## src/rtl/ama_riscv_dmem_ctrl.sv

```systemverilog
// Data-memory request controller: one outstanding load/store over a req/gnt + rvalid
// handshake, store lane alignment, fault detection, pipeline stall and load hand-off.
module ama_riscv_dmem_ctrl (
    input  logic        clk,
    input  logic        rst,
    input  logic        req_valid,
    input  logic        req_we,
    input  logic [31:0] req_addr,
    input  logic [2:0]  req_width,
    input  logic [31:0] req_wdata,
    output logic        stall,
    output logic        fault,
    output logic        mem_req,
    output logic        mem_we,
    output logic [29:0] mem_addr,
    output logic [3:0]  mem_wmask,
    output logic [31:0] mem_wdata,
    input  logic        mem_gnt,
    input  logic        mem_rvalid,
    input  logic [31:0] mem_rdata,
    output logic        lsm_en,
    output logic [1:0]  lsm_offset,
    output logic [2:0]  lsm_width,
    output logic [31:0] lsm_data,
    output logic [31:0] stall_cnt
);

    typedef enum logic [1:0] {IDLE, REQ, RESP} state_t;

    state_t      state_q, state_d;
    logic        we_q, we_d;
    logic [1:0]  off_q, off_d;
    logic [2:0]  width_q, width_d;
    logic [29:0] addr_q, addr_d;
    logic [3:0]  wmask_q, wmask_d;
    logic [31:0] wdata_q, wdata_d;
    logic [31:0] stall_cnt_q, stall_cnt_d;

    logic [1:0]  req_off;
    logic        misaligned, illegal, idle_req;
    logic [3:0]  req_wmask;
    logic [31:0] req_wdata_al;

    assign req_off = req_addr[1:0];

    always_comb begin
        misaligned   = ((req_width[1:0] == 2'd1) && (req_off == 2'd3)) ||
                       ((req_width[1:0] == 2'd2) && (req_off != 2'd0));
        illegal      = (req_width[1:0] == 2'd3) || (req_we && req_width[2]);
        idle_req     = req_valid && !misaligned && !illegal;
        req_wmask    = 4'b0000;
        case (req_width[1:0])
            2'd0:    req_wmask = 4'b0001 << req_off;
            2'd1:    req_wmask = 4'b0011 << req_off;
            2'd2:    req_wmask = 4'b1111;
            default: req_wmask = 4'b0000;
        endcase
        if (!req_we) req_wmask = 4'b0000;
        req_wdata_al = req_wdata << {req_off, 3'b000};
    end

    always_ff @(posedge clk or negedge rst) begin
        if (!rst) state_q <= IDLE;
        else      state_q <= state_d;
    end

    always_comb begin
        state_d = state_q;
        case (state_q)
            IDLE:    if (idle_req) state_d = mem_gnt ? RESP : REQ;
            REQ:     if (mem_gnt) state_d = RESP;
            RESP:    if (mem_rvalid) state_d = IDLE;
            default: state_d = IDLE;
        endcase
    end

    always_comb begin
        stall      = 1'b0;
        fault      = 1'b0;
        mem_req    = 1'b0;
        mem_we     = we_q;
        mem_addr   = addr_q;
        mem_wmask  = wmask_q;
        mem_wdata  = wdata_q;
        lsm_en     = 1'b0;
        case (state_q)
            IDLE: begin
                fault     = req_valid && (misaligned || illegal);
                mem_req   = idle_req;
                mem_we    = req_we;
                mem_addr  = req_addr[31:2];
                mem_wmask = req_wmask;
                mem_wdata = req_wdata_al;
                stall     = idle_req;
            end
            REQ: begin
                mem_req = 1'b1;
                stall   = 1'b1;
            end
            RESP: begin
                stall  = !mem_rvalid;
                lsm_en = mem_rvalid && !we_q;
            end
            default: ;
        endcase
    end

    assign lsm_offset = off_q;
    assign lsm_width  = width_q;
    assign lsm_data   = mem_rdata;
    assign stall_cnt  = stall_cnt_q;

    // Capture on every IDLE issue so REQ can replay the request even if granted late.
    always_comb begin
        we_d        = we_q;
        off_d       = off_q;
        width_d     = width_q;
        addr_d      = addr_q;
        wmask_d     = wmask_q;
        wdata_d     = wdata_q;
        stall_cnt_d = stall ? stall_cnt_q + 32'd1 : stall_cnt_q;
        if ((state_q == IDLE) && idle_req) begin
            we_d    = req_we;
            off_d   = req_off;
            width_d = req_width;
            addr_d  = req_addr[31:2];
            wmask_d = req_wmask;
            wdata_d = req_wdata_al;
        end
    end

    always_ff @(posedge clk or negedge rst) begin
        if (!rst) begin
            we_q        <= 1'b0;
            off_q       <= 2'd0;
            width_q     <= 3'd0;
            addr_q      <= 30'd0;
            wmask_q     <= 4'd0;
            wdata_q     <= 32'd0;
            stall_cnt_q <= 32'd0;
        end else begin
            we_q        <= we_d;
            off_q       <= off_d;
            width_q     <= width_d;
            addr_q      <= addr_d;
            wmask_q     <= wmask_d;
            wdata_q     <= wdata_d;
            stall_cnt_q <= stall_cnt_d;
        end
    end

endmodule

```

## config.mk

```make
export PLATFORM = ihp-sg13g2
export DESIGN_NAME = ama_riscv_dmem_ctrl
export DESIGN_NICKNAME = d
export VERILOG_FILES = /design/src/rtl/ama_riscv_dmem_ctrl.sv
export SDC_FILE = /design/constraint.sdc
export NUM_CORES = 1
export LEC_CHECK = 0
export ABC_CLOCK_PERIOD_IN_PS = 1750
export BUFFER_PORTS_ARGS = -buffer_cell sg13g2_buf_2
export CORE_ASPECT_RATIO = 0.8
export CORE_UTILIZATION = 51
export DETAILED_ROUTE_END_ITERATION = 16
export PLACE_DENSITY_LB_ADDON = 0.12
export SETUP_SLACK_MARGIN = 0.1
export SYNTH_ARGS = -nofsm -noshare
export SYNTH_HDL_FRONTEND = slang
export SYNTH_SLANG_ARGS = --single-unit
```

## constraint.sdc

```tcl
create_clock -name clk -period 1.75 [get_ports clk]
set_input_delay 0.0875 -clock clk [delete_from_list [all_inputs] [get_ports clk]]
set_output_delay 0.0875 -clock clk [all_outputs]
set_load 0.02 [all_outputs]
```

==> metrics.txt, run 1 <==
pin count of the biggest net entering global routing 17; worst-case hold slack roughly 0.024 ns; post-synthesis cell area approximately 10,000 sq um; count of different cell masters after synthesis 29; routed via count divided by cell count 6.173; CP Capture Type flop; maximum fanout count along the critical path 6; multiplexer area fraction after synthesis 0.1662; clock tree from TritonCTS built; 1st-pass router iterations 4; number of cells produced by synthesis 591; Fin Clk Skew 0.006431 ns; Final HPWL DP 19,110 um; most frequent standard cell in the layout excluding fill and tap cells buf_2; DRC violations left 0; global-route wire length before repair approximately 37,000 um; Post-Place Cell Area 12,090 sq um; main combinational cell family by area after synthesis multiplexers; peak ir drop on the vdd network 19,660 uV; Bufs on Longest Clock Path 2; worst hold-check path type in2reg; number of clock sinks seen by CTS roughly 110; share of the synthesized area in compound gates (AO/OA/AOI/OAI) 0.08723; Final Net Count slightly above 900; worst setup path category reg2reg; violation count after the first detailed-route iteration between 200 and 300; number of buffers added on ports 180; Power per Cell Area between 500 and 600 nW/um^2; share of synthesized cell area in and, or, nand and nor gates 0.1454; clock transition at the registers of the reported paths 0.03 ns; Syn Nets 696; CP Data Arrival Time 1.71 ns; sequential-to-total area share from yosys stat 0.4955; count of pins over their slew limit 0; area of the core region 19,940 sq um; vias in the first global route 5,265; period utilization 0.8779; Finished Layout Cells 825; area share of xor/xnor cells in the synthesized design 0.04432; final setup violation count 0; Least-Margin Pin Slew 0.3247 ns; remaining antenna violation count 0; ports placed on the boundary between 200 and 250; routed wire length per instance 29.42 um; pins over their fanout limit 1; flip-flop and latch count after synthesis 106; initial antenna violation count 0; critical path launch point type flop; Core Rows 33; Max Freq about 650 MHz; Total Routed Length 24,270 um; gr ovfl total 0; die boundary height 163.2 um; total number of tap cells 0; final hold violations 0; Inserted Clock Buffers 17; total number of vias roughly 5,000; ant diodes 0; Avg Synthesized Cell Area around 18 sq um; setup repair after global routing missed its margin false; Metal4 wirelength from detailed routing 653 um; number of warnings issued by yosys 1; layout cell share with drive strength beyond 1 0.2655; primary flip-flop cell chosen by synthesis mapping dfrbpq_1; Chip Width 195.3 um; latest clock arrival within the worst-skew pair roughly 0.30 ns; Leakage 514.9 nW; clock period minus worst slack 1.536 ns; synthesis-to-finish area growth 28.13%; max-cap check violation count 0; overall power after layout between 7 and 8 mW; Setup TNS 0 ns; data required time at the worst endpoint 1.93 ns; H-Tree Depth 4; post-route cell area 13,430 sq um; status finished with violations; relative max-transition margin 0.8705; Placed Cells 769; floorplan die area 31,870 sq um; highest-count cells in the layout ignoring fill and taps buf_2, dfrbpq_1, mux2_1, nand2_1, o21ai_1; final weighted congestion in routability-driven placement roughly 0.55; failing checks max-fanout violations; Metal3 routed wirelength 10,840 um; GR Util All Layers 0.1012; Metal2 routed wirelength after detailed routing 12,770 um; effective utilization at floorplan 0.5256; Clk Tree Root Cell buf_8
-- power by group --
part,switching (mW),internal (mW),total (mW)
Sequential,0.214,4.00,4.22
Clock,0.688,1.38,2.07
Combinational,0.888,0.806,1.69
Total,1.79,6.19,7.98
-- layer usage --
metal   global-route usage  share of wire
Metal2              0.2508           0.53
Metal3              0.1608           0.45
Metal4            0.004864          0.027
Metal5                   0        0.00016
-- worst paths after layout --
path | end | depth (start not counted) | start | slack [ns]
max in group asynchronous | stall_cnt[13]$_DFFE_PN0P_ | 3 | rst | 1.16
min | wdata_q[7]$_DFFE_PN0P_ | 3 | req_wdata[7] | 0.02
min in group asynchronous | addr_q[17]$_DFFE_PN0P_ | 1 | rst | 0.04
min reg2reg | wdata_q[2]$_DFFE_PN0P_ | 2 | wdata_q[2]$_DFFE_PN0P_ | 0.28
max | stall_cnt[28]$_DFFE_PN0P_ | 6 | stall_cnt[0]$_DFFE_PN0P_ | 0.21
max reg2reg | stall_cnt[28]$_DFFE_PN0P_ | 6 | stall_cnt[0]$_DFFE_PN0P_ | 0.21
-- repair_timing --
item | in CTS | in global routing
hold buffers | 32 | 0
setup buffers | 0 | 1
setup endpoints to repair | 14 | 35
pin swaps | 0 | 1
resized for setup | 2 | 4
endpoints found under the hold margin | 33 | 0
-- cell type report --
| cell class | count | area, sq um |
|---|---|---|
| fill | 936 | 6510 |
| sequential | 106 | 5193 |
| multi-input combinational | 401 | 4645 |
| timing repair buffer | 288 | 2771 |
| clock buffer | 17 | 749.3 |
| inverter | 7 | 38.10 |
| clock inverter | 6 | 32.66 |
-- flip-flops by register name (all words and copies together) (netlist names) --
| register | count |
|---|---|
| addr_q | 30 |
| lsm_offset | 2 |
| lsm_width | 3 |
| stall_cnt | 32 |
| state_q | 2 |
| wdata_q | 32 |
| we_q | 1 |
| wmask_q | 4 |
-- per-stage QoR --
step	setup slack (ns)	util
finish	0.2136	0.6735
global route	0.1080	0.6735
CTS	0.09949	0.6719
detailed placement	0.1952	0.6063
global placement	0.2904	0.6060
floorplan	0.3490	-
-- critical path, cell delays in order, from the launching register on --
cell	delay, ns
dfrbpq_1	0.24
and4_1	0.25
nand4_1	0.23
nor3_2	0.26
buf_1	0.17
nand4_1	0.14
xnor2_1	0.12
-- cell usage after synthesis, drive strengths merged (2+ instances only) --
master    n  share of area
nand4    23          0.024
buf      77          0.058
nand3    11         0.0095
a21o      3         0.0036
mux2     96           0.17
nor2     11         0.0076
and4      8          0.011
xnor2    30          0.042
dfrbpq  106           0.50
a22oi     8         0.0083
nand2    89          0.062
a21oi    14          0.012
nor4      4         0.0052
o21ai    73          0.063
xor2      2         0.0028
nor3      5         0.0050
nor2b    11         0.0095
inv       7         0.0036
and2     10         0.0088
-- cells by family (layout without fill, tap and decap cells) --
logic type | after synthesis | count (layout)
mux | 96 | 96
simple gates | 175 | 175
xor+xnor | 32 | 32
flops | 106 | 106
buf+inv | 84 | 318
compound gates | 98 | 98
Note: power is estimated with default switching activity, not from simulation.
==> inputs of run 2 (changes only) <==
Settings changed: ABC_CLOCK_PERIOD_IN_PS 1750 to 1620, REMOVE_ABC_BUFFERS set to 1, TNS_END_PERCENT set to 50.
Clock period 1.75 ns to 1.62 ns, I/O delays scaled along.
==> run 2 against run 1 <==
  * The run still ends with max-fanout violations unresolved
  * Count of clock-buffer cells in the layout is the same
  * Flip-flop and latch count stayed put
  * Highest routed layer unchanged
  * Sequential share of layout area is 0.46 points lower
  * Sequential power is 8.1% higher
  * Register-to-register slack is essentially flat
  * Critical endpoint is now mem_wdata[2]
==> metrics.txt, run 2 (synthesis results as in run 1) <==
ant diodes 0 (unchanged); pins over their fanout limit 1 (unchanged); pin count of the biggest net entering global routing 17 (unchanged); Fin Clk Skew 0.005530 ns (-0.0009009 ns); Chip Width 195.3 um (unchanged); WHS Endpoint wdata_q[3]$_DFFE_PN0P_; cell with the most instances on the worst path buf_2; H-Tree Depth 4 (unchanged); highest-count cells in the layout ignoring fill and taps buf_2, dfrbpq_1, mux2_1, nand2_1, o21ai_1; slack of the worst reg-to-reg path 0.21 ns (about the same); cell type group with the largest total delay on the critical path buffers and inverters; Finished Layout Cells 834 (+1.1%); Final HPWL DP 18,970 um (-0.74%); clock transition at the registers of the reported paths 0.03 ns (about the same); Final Net Count 935 (+0.97%); violation count after the first detailed-route iteration 293 (+11%); Inserted Clock Buffers 17 (unchanged); number of clock sinks seen by CTS 106 (unchanged); global-route wire length before repair 36,120 um (-2.6%); post-route cell area 13,590 sq um (+1.2%); fin util 0.6817 (+0.008190); total number of vias 5,000 (-1.8%); final setup violation count 0 (unchanged); failing checks max-fanout violations; vias in the first global route 5,377 (+2.1%); clock tree from TritonCTS built; slowest stage cell, crit path dfrbpq_1; Placed Cells 771 (+0.26%); count of pins over their slew limit 0 (unchanged); sequence of cells on the critical path or2_2, buf_2, buf_1, buf_2, nand2_1, o21ai_1, buf_2; depth of the worst register-to-register path 7 (+1); floorplan die area 31,870 sq um (unchanged); clock period minus worst slack 1.437 ns; Bufs on Longest Clock Path 2 (unchanged); number of cells on the worst hold path 3 (unchanged); area of the core region 19,940 sq um (unchanged); final hold violations 0 (unchanged); routed via count divided by cell count 5.995 (-2.9%); remaining antenna violation count 0 (unchanged); effective utilization at floorplan 0.5256 (unchanged); latest clock arrival within the worst-skew pair 0.29 ns (about the same); synthesis-to-finish area growth 29.69%; start of the worst register-to-register path stall_cnt[2]$_DFFE_PN0P_; CP Data Arrival Time 1.36 ns (-0.35 ns); relative max-transition margin 0.8263 (-0.04418); GR Util All Layers 0.09842 (-0.002733); layout cell share with drive strength beyond 1 0.2662 (+0.0007325); ports placed on the boundary 245 (unchanged); max-cap check violation count 0 (unchanged); maximum fanout count along the critical path 8 (+2); Max Freq 695.8 MHz; Core Rows 33 (unchanged); routed wire length per instance 28.77 um (-2.2%); source of the worst hold timing path req_wdata[3]; Leakage 508.2 nW (-1.3%); worst slack at placement 0.1332 ns (-0.06195 ns); die boundary height 163.2 um (unchanged); number of buffers added on ports 180 (unchanged); Power per Cell Area 636.6 nW/um^2 (+7.2%); initial antenna violation count 0 (unchanged); period utilization 0.8872; Total Routed Length 24,000 um (-1.1%); Least-Margin Pin Slew 0.4355 ns (+0.1108 ns); DRC violations left 0 (unchanged); total number of tap cells 0 (unchanged); worst hold-check path type in2reg; final weighted congestion in routability-driven placement 0.5629 (+2.5%); number of buffers and inverters on the critical path 4 (+3); number of fillers in the final layout 920 (-1.7%); critical path launch point type flop; data required time at the worst endpoint 1.54 ns (-0.39 ns); status finished with violations; worst stage delay on the critical path 0.24 ns (-0.02 ns); most frequent standard cell in the layout excluding fill and tap cells buf_2; stages on the worst setup path 7 (+1); setup repair after global routing missed its margin true; slack of the critical path 0.1828 ns (-0.03084 ns); CP Capture Type primary output; peak ir drop on the vdd network 4990 uV (-75%); 1st-pass router iterations 4 (unchanged); worst setup path category reg2out; Setup TNS 0 ns (unchanged); gr ovfl total 0 (unchanged); Post-Place Cell Area 12,160 sq um (+0.59%); Critical R2R Capture stall_cnt[24]$_DFFE_PN0P_; Clk Tree Root Cell buf_8
[run 2: cell count changes in the layout (fill, tap and decap cells not counted), moves of 2 or more]
| cell | previous run | this run |
|---|---|---|
| buf_8 | 2 | 5 |
| buf_4 | 3 | 5 |
| buf_2 | 194 | 189 |
| buf_1 | 58 | 63 |
| dlygate4sd3_1 | 32 | 36 |
[run 2: where the power goes]
group          switching [mW]  total, mW  internal, mW
combinational           0.960       1.87         0.906
clock                   0.742       2.23          1.49
sequential              0.232       4.56          4.32
total                    1.93       8.65          6.72
[run 2: metal layers]
metal,vias to the layer above,wire length [um],global-route usage
Metal1,2583,-,-
Metal2,2303,12310,0.2358
Metal3,86,10780,0.1565
Metal4,28,437,0.003290
Metal5,-,462,0.007272
[run 2: cell type report]
class / instances / area, sq um / area share
Inverter: 7 / 38.10 / 0.002803
Sequential cell: 106 / 5193 / 0.3821
Timing Repair Buffer: 297 / 2927 / 0.2153
Multi-Input combinational cell: 401 / 4652 / 0.3423
Clock inverter: 6 / 32.66 / 0.002403
Clock buffer: 17 / 749.3 / 0.05513
[run 2: worst max path at each step]
stage	startpoint	slack (ns)	end
finish	state_q[1]$_DFFE_PN0P_	0.18	mem_wdata[2]
global route	state_q[1]$_DFFE_PN0P_	0.07	mem_wdata[2]
CTS	state_q[1]$_DFFE_PN0P_	0.1	mem_addr[3]
detailed placement	stall_cnt[0]$_DFFE_PN0P_	0.13	stall_cnt[26]$_DFFE_PN0P_
global placement	stall_cnt[2]$_DFFE_PN0P_	0.21	stall_cnt[22]$_DFFE_PN0P_
floorplan	state_q[1]$_DFFE_PN0P_	-2.60	lsm_offset[1]$_DFFE_PN0P_
[run 2: tightest hold or removal path, stage by stage]
cell and delay, ns:
buf_2 0.07, nand2_1 0.05, o21ai_1 0.06
[run 2: repair_timing]
action,CTS,global route
hold buffers,36,0
pin swaps,0,3
setup buffers,0,4
gates resized for setup,5,5
hold endpoints to repair,37,0
endpoints found under the setup margin,21,40
[run 2: metrics by stage]
stage / total power [mW] / hold WS, ns
after global routing: 8.991 / 0.005263
after CTS: 8.703 / 0.002476
after detailed placement: 6.381 / 0.1624
final: 8.653 / 0.01131
after global placement: 6.327 / 0.1624
after floorplan: 5.615 / 0.1391
